$ cat src/rtl/qm_pkg.sv
// qm_pkg: shared states, defaults and width helper for the minterm extractor
package qm_pkg;
  typedef enum logic [1:0] {IDLE, SWEEP, FLUSH, DRAIN} state_t;
  localparam int N_IN_DEF = 13;
  localparam int LAT_DEF = 0;
  localparam int DEPTH_DEF = 4;
  function automatic int cnt_w(input int n);
    return n + 1;
  endfunction
endpackage

$ cat src/rtl/minterm_fifo.sv
// minterm_fifo: synchronous FIFO with occupancy count, head visible on dout
module minterm_fifo #(
  parameter int W = 8,
  parameter int DEPTH = 4
) (
  input  logic                     clk,
  input  logic                     rst,
  input  logic                     push,
  input  logic                     pop,
  input  logic [W-1:0]             din,
  output logic [W-1:0]             dout,
  output logic [$clog2(DEPTH):0]   count,
  output logic                     full,
  output logic                     empty
);
  localparam int AW = $clog2(DEPTH);
  logic [W-1:0] mem [DEPTH];
  logic [AW-1:0] wp, rp;
  assign dout = mem[rp];
  assign full = count == (AW + 1)'(DEPTH);
  assign empty = count == '0;
  always_ff @(posedge clk or posedge rst)
    if (rst) begin
      wp <= '0;
      rp <= '0;
      count <= '0;
      for (int i = 0; i < DEPTH; i++) mem[i] <= '0;
    end else begin
      if (push) begin
        mem[wp] <= din;
        wp <= wp + 1'b1;
      end
      if (pop) rp <= rp + 1'b1;
      count <= push && !pop ? count + 1'b1 : !push && pop ? count - 1'b1 : count;
    end
  assert property (@(posedge clk) disable iff (rst) !(push && full && !pop));
endmodule

$ cat src/rtl/minterm_extractor.sv
// minterm_extractor: sweeps all input vectors of a circuit and streams ON-set
// minterm indices in ascending order over valid/ready
module minterm_extractor import qm_pkg::*; #(
  parameter int N_IN = N_IN_DEF,
  parameter int LAT = LAT_DEF,
  parameter int DEPTH = DEPTH_DEF
) (
  input  logic                     clk,
  input  logic                     rst,
  input  logic                     start_i,
  output logic [N_IN-1:0]          vec_o,
  input  logic                     f_i,
  output logic                     m_valid_o,
  input  logic                     m_ready_i,
  output logic [N_IN-1:0]          m_index_o,
  output logic                     busy_o,
  output logic                     done_o,
  output logic [cnt_w(N_IN)-1:0]   count_o
);
  localparam int FW = $clog2(DEPTH) + 1;
  localparam int CW = $clog2(DEPTH + LAT + 2) + 1;
  localparam logic [N_IN:0] LAST = {1'b0, {N_IN{1'b1}}};
  state_t state, nxt;
  logic [N_IN:0] cnt;
  logic [LAT:0] pv;
  logic [N_IN-1:0] pidx [LAT+1];
  logic [N_IN-1:0] idx;
  logic [FW-1:0] fcnt;
  logic [CW-1:0] inflight;
  logic full, empty, push, pop, issue, credit_ok;
  assign vec_o = pidx[0];
  always_comb begin
    inflight = '0;
    for (int k = 0; k <= LAT; k++) inflight = inflight + CW'(pv[k]);
  end
  // pre-pop occupancy is counted on purpose: conservative but never overflows
  assign credit_ok = !full && (CW'(fcnt) + inflight < CW'(DEPTH));
  assign issue = (state == IDLE && start_i) || (state == SWEEP && credit_ok);
  assign idx = state == IDLE ? '0 : cnt[N_IN-1:0];
  assign push = pv[LAT] && f_i;
  assign pop = m_valid_o && m_ready_i;
  assign m_valid_o = !empty;
  assign busy_o = state != IDLE;
  always_comb begin
    nxt = state;
    case (state)
      IDLE:  nxt = start_i ? SWEEP : IDLE;
      SWEEP: nxt = issue && cnt == LAST ? FLUSH : SWEEP;
      FLUSH: nxt = inflight == '0 ? DRAIN : FLUSH;
      DRAIN: nxt = empty ? IDLE : DRAIN;
      default: nxt = IDLE;
    endcase
  end
  always_ff @(posedge clk or posedge rst)
    if (rst) begin
      state <= IDLE;
      cnt <= '0;
      pv <= '0;
      for (int k = 0; k <= LAT; k++) pidx[k] <= '0;
      count_o <= '0;
      done_o <= 1'b0;
    end else begin
      state <= nxt;
      done_o <= state == DRAIN && empty;
      pv[0] <= issue;
      for (int k = 1; k <= LAT; k++) begin
        pv[k] <= pv[k-1];
        pidx[k] <= pidx[k-1];
      end
      if (issue) begin
        pidx[0] <= idx;
        cnt <= {1'b0, idx} + 1'b1;
      end
      if (state == IDLE && start_i) count_o <= '0;
      else if (push) count_o <= count_o + 1'b1;
    end
  minterm_fifo #(.W(N_IN), .DEPTH(DEPTH)) u_fifo (
    .clk(clk), .rst(rst), .push(push), .pop(pop), .din(pidx[LAT]),
    .dout(m_index_o), .count(fcnt), .full(full), .empty(empty)
  );
endmodule

$ cat config.mk
export PLATFORM = asap7
export DESIGN_NAME = minterm_extractor
export DESIGN_NICKNAME = d
export VERILOG_FILES = /design/src/rtl/qm_pkg.sv /design/src/rtl/minterm_fifo.sv /design/src/rtl/minterm_extractor.sv
export SDC_FILE = /design/constraint.sdc
export NUM_CORES = 1
export LEC_CHECK = 0
export BUFFER_PORTS_ARGS = -buffer_cell BUFx2_ASAP7_75t_R
export CAP_MARGIN = 20
export CORE_MARGIN = 1
export CORE_UTILIZATION = 50
export CORNER = BC
export DETAILED_ROUTE_END_ITERATION = 6
export HOLD_SLACK_MARGIN = 10.0
export PLACE_DENSITY = 0.7
export SKIP_CTS_REPAIR_TIMING = 1
export SLEW_MARGIN = 20
export SYNTH_ARGS = -nofsm -noshare
export SYNTH_HDL_FRONTEND = slang
export SYNTH_HIERARCHICAL = 1
export SYNTH_MINIMUM_KEEP_SIZE = 0
export SYNTH_SLANG_ARGS = --single-unit
$ cat constraint.sdc
# times in ps, capacitances in fF
create_clock -name clk -period 270 [get_ports clk]
set_input_delay 0 -clock clk [delete_from_list [all_inputs] [get_ports clk]]
set_output_delay 0 -clock clk [all_outputs]
set_load 1 [all_outputs]
==> run summary, run 1 <==
outcome: complete, no violations
Detailed Route WL: 1420 microns
initial DRC count: 116
final hold vios: 0
cells along the critical path: AND3x1, OR4x1, OA21x2, INVx1, AO21x1, AND3x1
leak pwr: 42.5 nW
area leader, netlist: DFFASRHQNx1
Die Area: 211 sq um
Synth-to-Final Area Change: 14.4%
DIE WIDTH: 14.5 microns
delay-heaviest family, CP: simple AND/OR/NAND/NOR gates
Port Buf Inserts: 47
Avg WL per Cell: 1.83 microns
area of the mapped netlist: 78.3 sq um
Max-cap violations: 0
# rows: 46
vias per inst: 6.60
largest net degree at the start of global routing: 43
clock-pin slew on the worst setup and hold paths: 21 ps
Synth warnings: 33
Final #Nets: 686
CTS Buf Count: 9
fin. max-slew vios: 0
critical path buffer and inverter count: 1
Setup TNS: 0 ps
Pint: 1.64 mW
Hold Crit Class: input port to register
slowest CP cell: DFFASRHQNx1
Post-DP Area: 87.0 sq um
clock sinks: 104
post-route cell area: 89.5 sq um
Final ANT Viol Nets: 0
core area: 155 sq um
CTS Buffer Depth: 2
drt pass-1 iters: 3
PnR worst setup slack: 24.0 ps
critical path data required time: 306 ps
gr ovfl total: 0
post-synthesis sequential area ratio: 50.4%
Most Frequent Cell on Critical Path: AND3x1
placed cells: 746
Slowest Stage Delay on Critical Path: 61 ps
vias in the first global route: 4,753
Final min period: 246 ps
slew margin rel.: 50.2%
CP Max Fanout: 14
WP data arrival: 282 ps
Max Clock Freq: 4.06 GHz
Mapped Cells: 521
Hold Slack: 12.5 ps
Layout fillers: 799
NetSw: 1.01 mW
clock power share: 11.1%
Comb power frac: 50.5%
pre-CTS setup slack: 30.3 ps
# IOs: 48
clock insertion delay at the later pin of the skew report: 49 ps
Tcrit/Tclk final: 91.1%
# DRC: 0
Initial Util: 50.5%
RePlAce Congestion: 0.554
top-area cell type share of the netlist area: 50.4%
RSZ-0062 raised after global routing: no
kind of end point of the critical path: register
first-pass GRT wire length: 2290 microns
Flop pwr share: 38.4%
startpoint class of the critical path: register
Avg Inst Size Synth: 0.150 sq um
Non-Filler Instances: 774
Worst-Margin Slew: 159 ps
# diodes: 0
Power Dens Cells: 29,600 nW/um^2
vias after detailed routing: 5,112
final core occ: 57.8%
Peak VDD IR: 6.26 mV
largest cells by area after synthesis: DFFASRHQNx1 50%, NAND2x1 8.8%, OA21x2 7.4%
WP depth: 6
CTS tree: built
Die Y: 14.5 microns
critical path class: register to register
detailed placement HPWL: 971 microns
total power: 2.65 mW
share of cells above drive strength 1: 31.1%
H-tree levels: 3
Sw Ratio: 38.1%
total track usage: 8.45%
Yosys reg bits: 104
Yosys cell types: 34
hold depth: 5
Clock Tree Root: BUFx4
clock skew: 3.30 ps
Setup Viol. Count Final: 0
Worst Reg2Reg Path Length in Cells: 6
[cell families (layout without fill, tap and decap cells)]
group                  after synthesis  after routing  share of synthesized area, %
AND/OR/NAND/NOR                    174            174                          20.2
AO/OA/AOI/OAI                      129            129                          18.0
flip-flops                         104            104                          50.4
buffers and inverters               96            155                          7.97
XOR/XNOR                            16             16                          3.28
other                                2            104                         0.112
[sequential cells by signal, indices dropped and copies added, names as in the netlist]
| name | cells |
|---|---|
| cnt | 14 |
| count_o | 14 |
| done_o | 1 |
| pv | 1 |
| state | 2 |
| u_fifo/count | 3 |
| u_fifo/mem | 52 |
| u_fifo/rp | 2 |
| u_fifo/wp | 2 |
| vec_o | 13 |
[worst reg2reg max path: cells and delay by family, from the launching register on]
kind            cells  stage delay [ps]
flops               1               61
simple gates        3               74
buf+inv             1               43
compound gates      2               53
[power by group through the flow]
stage / Sequential (mW) / Combinational, mW / Clock [mW]
4_1_cts: 1.02 / 1.33 / 0.295
3_3_place_gp: 1.03 / 1.31 / 0
6_report: 1.02 / 1.34 / 0.293
3_5_place_dp: 1.04 / 1.33 / 0
5_1_grt: 1.03 / 1.40 / 0.312
2_1_floorplan: 1.01 / 1.16 / 0
[cells in the mapped netlist, drive strengths merged]
| cell | number |
|---|---|
| AND2 | 10 |
| AND3 | 18 |
| AND4 | 2 |
| AO21 | 19 |
| AO221 | 1 |
| AO31 | 1 |
| AO32 | 3 |
| AOI21 | 1 |
| BUF | 29 |
| DFFASRHQN | 104 |
| INV | 67 |
| NAND2 | 79 |
| NAND3 | 2 |
| NOR2 | 11 |
| OA21 | 57 |
| OA211 | 16 |
| OAI21 | 21 |
| OAI22 | 10 |
| OR2 | 16 |
| OR3 | 19 |
| OR4 | 12 |
| OR5 | 5 |
| TIEHI | 2 |
| XNOR2 | 15 |
| XOR2 | 1 |
[layout make-up]
class	count	area [sq um]	share of cell area, %
clock buffers	11	1.27	1.42
clock inverters	1	0.0729	0.0814
inverters	67	2.97	3.32
multi-input cells	319	32.5	36.3
flip-flops and latches	104	39.4	44.0
well taps	92	2.68	3.00
tie cells	104	4.55	5.08
repair buffers	76	6.02	6.73
[layout by cell type (no fill, tap or decap), drive strengths merged]
cell	count
AND2	10
AND3	18
AND4	2
AO21	19
AO221	1
AO31	1
AO32	3
AOI21	1
BUF	87
DFFASRHQN	104
INV	68
NAND2	79
NAND3	2
NOR2	11
OA21	57
OA211	16
OAI21	21
OAI22	10
OR2	16
OR3	19
OR4	12
OR5	5
TIEHI	104
XNOR2	15
XOR2	1
[layer usage]
layer	vias up	routed length [microns]	GRT usage, %
M1	1926	-	-
M2	2945	561	19.3
M3	201	740	17.5
M4	40	79	1.79
M5	0	38	2.71
M6	0	0	0
M7	-	0	0
[path summary, 6_finish.rpt]
path	slack [ps]	endpoint	startpoint
worst max-delay path	24	cnt[4]$_DFFE_PP0P_	u_fifo/count[0]$_DFFE_PP0P_
worst max register to register	24	cnt[4]$_DFFE_PP0P_	u_fifo/count[0]$_DFFE_PP0P_
min in group asynchronous	22	count_o[12]$_DFFE_PP0P_	rst
worst min register to register	38	vec_o[0]$_DFFE_PP0P_	vec_o[0]$_DFFE_PP0P_
max in group asynchronous	143	u_fifo/mem[39]$_DFFE_PP0P_	rst
worst min-delay path	13	count_o[10]$_DFFE_PP0P_	f_i
Note: power is estimated with default switching activity, not from simulation.
==> run 2, diff against run 1 <==
==> constraint.sdc (replaced) <==
# times in ps, capacitances in fF
create_clock -name clk -period 280 [get_ports clk]
set_input_delay 0 -clock clk [delete_from_list [all_inputs] [get_ports clk]]
set_output_delay 0 -clock clk [all_outputs]
set_load 1 [all_outputs]
==> run summary, run 2 (synthesized netlist as in run 1, its figures left out) <==
WP data arrival: 264 ps
Setup TNS: 0 ps
Hold Crit Class: input port to register
fin. max-slew vios: 0
Peak VDD IR: 5.51 mV
Biggest register: u_fifo/mem
# DRC: 0
Initial Util: 50.5%
startpoint class of the critical path: register
outcome: complete, no violations
# rows: 46
FF/Latch Area: 39.4 sq um
total power: 2.60 mW
leak pwr: 42.4 nW
CTS Buf Count: 9
core area: 155 sq um
kind of end point of the critical path: output pin
drt pass-1 iters: 3
critical path data required time: 280 ps
vias after detailed routing: 5,143
Final min period: 264 ps
first-pass GRT wire length: 2330 microns
crit path from: u_fifo/rp[1]$_DFFE_PP0P_
Worst Setup EP: m_index_o[11]
flop2flop setup slack: 23 ps
Tcrit/Tclk final: 94.2%
RePlAce Congestion: 0.576
Max-cap violations: 0
gr ovfl total: 0
Final ANT Viol Nets: 0
max FFs per register: 52
Synth-to-Final Area Change: 14.5%
detailed placement HPWL: 980 microns
clock insertion delay at the later pin of the skew report: 50 ps
DIE WIDTH: 14.5 microns
vias in the first global route: 4,687
Power Dens Cells: 29,000 nW/um^2
final hold vios: 0
RSZ-0062 raised after global routing: no
Worst Reg2Reg Path Length in Cells: 8
Avg WL per Cell: 1.84 microns
Final #Nets: 683
largest net degree at the start of global routing: 60
multi-input logic area: 32.5 sq um
initial DRC count: 144
share of cells above drive strength 1: 31.2%
Worst-Margin Slew: 156 ps
Die Y: 14.5 microns
final core occ: 57.8%
Largest regs: u_fifo/mem x52, cnt x14, count_o x14
Setup Viol. Count Final: 0
slew margin rel.: 51.2%
CTS tree: built
clock-pin slew on the worst setup and hold paths: 22 ps
total track usage: 8.51%
# IOs: 48
FF-to-FF End: u_fifo/mem[0]$_DFFE_PP0P_
clock skew: 3.44 ps
Detailed Route WL: 1430 microns
Max Clock Freq: 3.79 GHz
Layout fillers: 824
Clock Tree Root: BUFx4
vias per inst: 6.64
clock sinks: 104
r2r startpoint: pv$_DFF_PP0_
Port Buf Inserts: 47
# diodes: 0
critical path class: register to output pin
most frequent cells in the layout: 104 x DFFASRHQNx1, 104 x TIEHIx1, 79 x NAND2x1
Die Area: 211 sq um
CP Max Fanout: 15
CTS Buffer Depth: 2
H-tree levels: 3
==> run 2: cell count changes in the layout (fill, tap and decap cells not counted), sizes merged <==
cell / delta
BUF: -1
INV: +2
==> run 2: metrics by stage <==
step                hold WS [ps]  setup WS [ps]  cell area (sq um)  cells
global placement            27.4           38.0               86.6    743
global route                16.8           3.68               89.6    775
finish                      16.4           16.3               89.6    775
detailed placement          28.6           37.8               86.6    743
floorplan                   12.6           61.7               82.7    623
CTS                        -28.2           14.0               88.4    759
==> run 2: worst min path at each step <==
stage                             end  depth (start not counted)    start
2_1_floorplan  count_o[0]$_DFFE_PP0P_                          2      f_i
3_3_place_gp   count_o[0]$_DFFE_PP0P_                          3      f_i
3_5_place_dp   count_o[0]$_DFFE_PP0P_                          3      f_i
4_1_cts        count_o[0]$_DFFE_PP0P_                          3      f_i
5_1_grt            cnt[4]$_DFFE_PP0P_                          6  start_i
6_report          cnt[11]$_DFFE_PP0P_                          6  start_i
==> run 2: critical path: stages, from the launching register on <==
cell         delay (ps)
DFFASRHQNx1          81
INVx1                46
OA211x2              46
AO21x1               17
BUFx2                15
==> run 2: per-layer routing <==
| metal | wire, microns | track usage [%] | vias to the layer above |
|---|---|---|---|
| M7 | 0 | 0 | - |
| M6 | 0 | 0 | 0 |
| M5 | 41 | 2.81 | 0 |
| M4 | 99 | 2.00 | 41 |
| M3 | 714 | 16.8 | 242 |
| M2 | 569 | 20.1 | 2936 |
| M1 | - | - | 1924 |
==> run 2: cell type report <==
| cell class | count | area share (%) |
|---|---|---|
| clock buffers | 13 | 1.76 |
| clock inverters | 3 | 0.309 |
| inverters | 67 | 3.32 |
| multi-input cells | 319 | 36.3 |
| flip-flops and latches | 104 | 44.0 |
| well taps | 92 | 2.99 |
| tie cells | 104 | 5.08 |
| repair buffers | 73 | 6.23 |
==> run 2: where the power goes <==
group          leakage [nW]  internal, mW  switching (mW)  total, mW
combinational          29.1         0.670           0.605       1.27
clock                  1.47         0.146           0.186      0.332
sequential             11.8         0.797           0.198      0.994
total                  42.4          1.61           0.989       2.60
==> run 3, diff against run 2 <==
--- a/config.mk
+++ b/config.mk
@@ -13,6 +13,7 @@
 export DETAILED_ROUTE_END_ITERATION = 6
 export HOLD_SLACK_MARGIN = 10.0
 export PLACE_DENSITY = 0.7
+export SETUP_SLACK_MARGIN = 40.0
 export SKIP_CTS_REPAIR_TIMING = 1
 export SLEW_MARGIN = 20
 export SYNTH_ARGS = -nofsm -noshare
==> run summary, run 3 (synthesized netlist as in run 1, its figures left out) <==
Hold Slack: 13.0 ps
startpoint class of the critical path: register
gr ovfl total: 0
Tcrit/Tclk final: 83.0%
CTS Buffer Depth: 2
Worst Reg2Reg Path Length in Cells: 5
FF/Latch Area: 39.4 sq um
Final #Nets: 687
vias per inst: 6.62
Clock Tree Root: BUFx4
critical path class: register to register
Initial Util: 50.5%
final hold vios: 0
Setup TNS: 0 ps
vias after detailed routing: 5,156
# IOs: 48
post-route cell area: 90.1 sq um
PnR worst setup slack: 47.6 ps
largest net degree at the start of global routing: 60
clock skew: 3.61 ps
DIE WIDTH: 14.5 microns
clock-pin slew on the worst setup and hold paths: 21 ps
core area: 155 sq um
Final min period: 232 ps
max FFs per register: 52
drt pass-1 iters: 4
outcome: complete, no violations
Hold Crit Class: input port to register
Slowest Stage Delay on Critical Path: 59 ps
CP Max Fanout: 7
most frequent cells in the layout: 104 x DFFASRHQNx1, 104 x TIEHIx1, 79 x NAND2x1
Max Clock Freq: 4.30 GHz
share of cells above drive strength 1: 32.0%
Port Buf Inserts: 47
Synth-to-Final Area Change: 15.1%
Power Dens Cells: 29,100 nW/um^2
Avg WL per Cell: 1.82 microns
multi-input logic area: 32.5 sq um
Setup Viol. Count Final: 0
slew margin rel.: 50.9%
clock sinks: 104
pre-CTS setup slack: 37.8 ps
WP depth: 5
cells along the critical path: OR3x2, OR5x1, OR4x2, XOR2x2, AND2x2
RSZ-0062 raised after global routing: no
leak pwr: 42.8 nW
Layout fillers: 822
# DRC: 0
CTS tree: built
clock insertion delay at the later pin of the skew report: 50 ps
total track usage: 8.51%
Final ANT Viol Nets: 0
hold depth: 7
critical path data required time: 317 ps
kind of end point of the critical path: register
first-pass GRT wire length: 2330 microns
Detailed Route WL: 1420 microns
Worst-Margin Slew: 157 ps
slowest CP cell: DFFASRHQNx1
initial DRC count: 162
delay-heaviest family, CP: simple AND/OR/NAND/NOR gates
critical path buffer and inverter count: 0
detailed placement HPWL: 980 microns
WP data arrival: 270 ps
Post-DP Area: 86.6 sq um
Max-cap violations: 0
total power: 2.62 mW
vias in the first global route: 4,687
# rows: 46
Largest regs: u_fifo/mem x52, cnt x14, count_o x14
Biggest register: u_fifo/mem
Die Y: 14.5 microns
CTS Buf Count: 9
RePlAce Congestion: 0.576
Die Area: 211 sq um
# diodes: 0
fin. max-slew vios: 0
H-tree levels: 3
Peak VDD IR: 5.58 mV
==> run 3: cell count changes in the layout (fill, tap and decap cells not counted), sizes merged <==
cell | before | now
BUF | 86 | 90
==> run 3: routing by layer <==
metal,GRT usage (%),routed length (microns),vias to the layer above
M1,-,-,1932
M2,20.1,550,2917
M3,16.8,711,265
M4,2.00,119,42
M5,2.81,39,0
M6,0,0,0
M7,0,0,-
==> run 3: path summary, 6_finish.rpt <==
check,startpoint,endpoint,slack (ps)
max in group asynchronous,rst,count_o[5]$_DFFE_PP0P_,193
min in group asynchronous,rst,vec_o[12]$_DFFE_PP0P_,19
worst max register to register,cnt[1]$_DFFE_PP0P_,cnt[9]$_DFFE_PP0P_,48
worst min-delay path,f_i,count_o[3]$_DFFE_PP0P_,13
worst min register to register,vec_o[9]$_DFFE_PP0P_,vec_o[9]$_DFFE_PP0P_,39
worst max-delay path,cnt[1]$_DFFE_PP0P_,cnt[9]$_DFFE_PP0P_,48
==> run 3: stage by stage <==
step / util, % / std cells
after global routing: 58.1 / 779
after global placement: 55.9 / 743
after detailed placement: 55.9 / 743
final: 58.1 / 779
after CTS: 57.1 / 759
after floorplan: - / 623
==> run 3: cell type report <==
class / count / area share [%]
timing repair buffer: 77 / 6.70
tap: 92 / 2.98
multi-input combinational: 319 / 36.1
inverter: 67 / 3.35
sequential: 104 / 43.8
tie: 104 / 5.05
clock buffer: 13 / 1.75
clock inverter: 3 / 0.308
==> run 3: worst register-to-register path: stages (launching register included) <==
cell and delay, ps:
DFFASRHQNx1 59, OR3x2 39, OR5x1 48, OR4x2 36, XOR2x2 25, AND2x2 14
==> run 3: where the power goes <==
group	total, mW	internal (mW)	switching, mW
clock	0.332	0.146	0.187
combinational	1.31	0.687	0.625
sequential	0.981	0.797	0.184
total	2.62	1.63	0.995
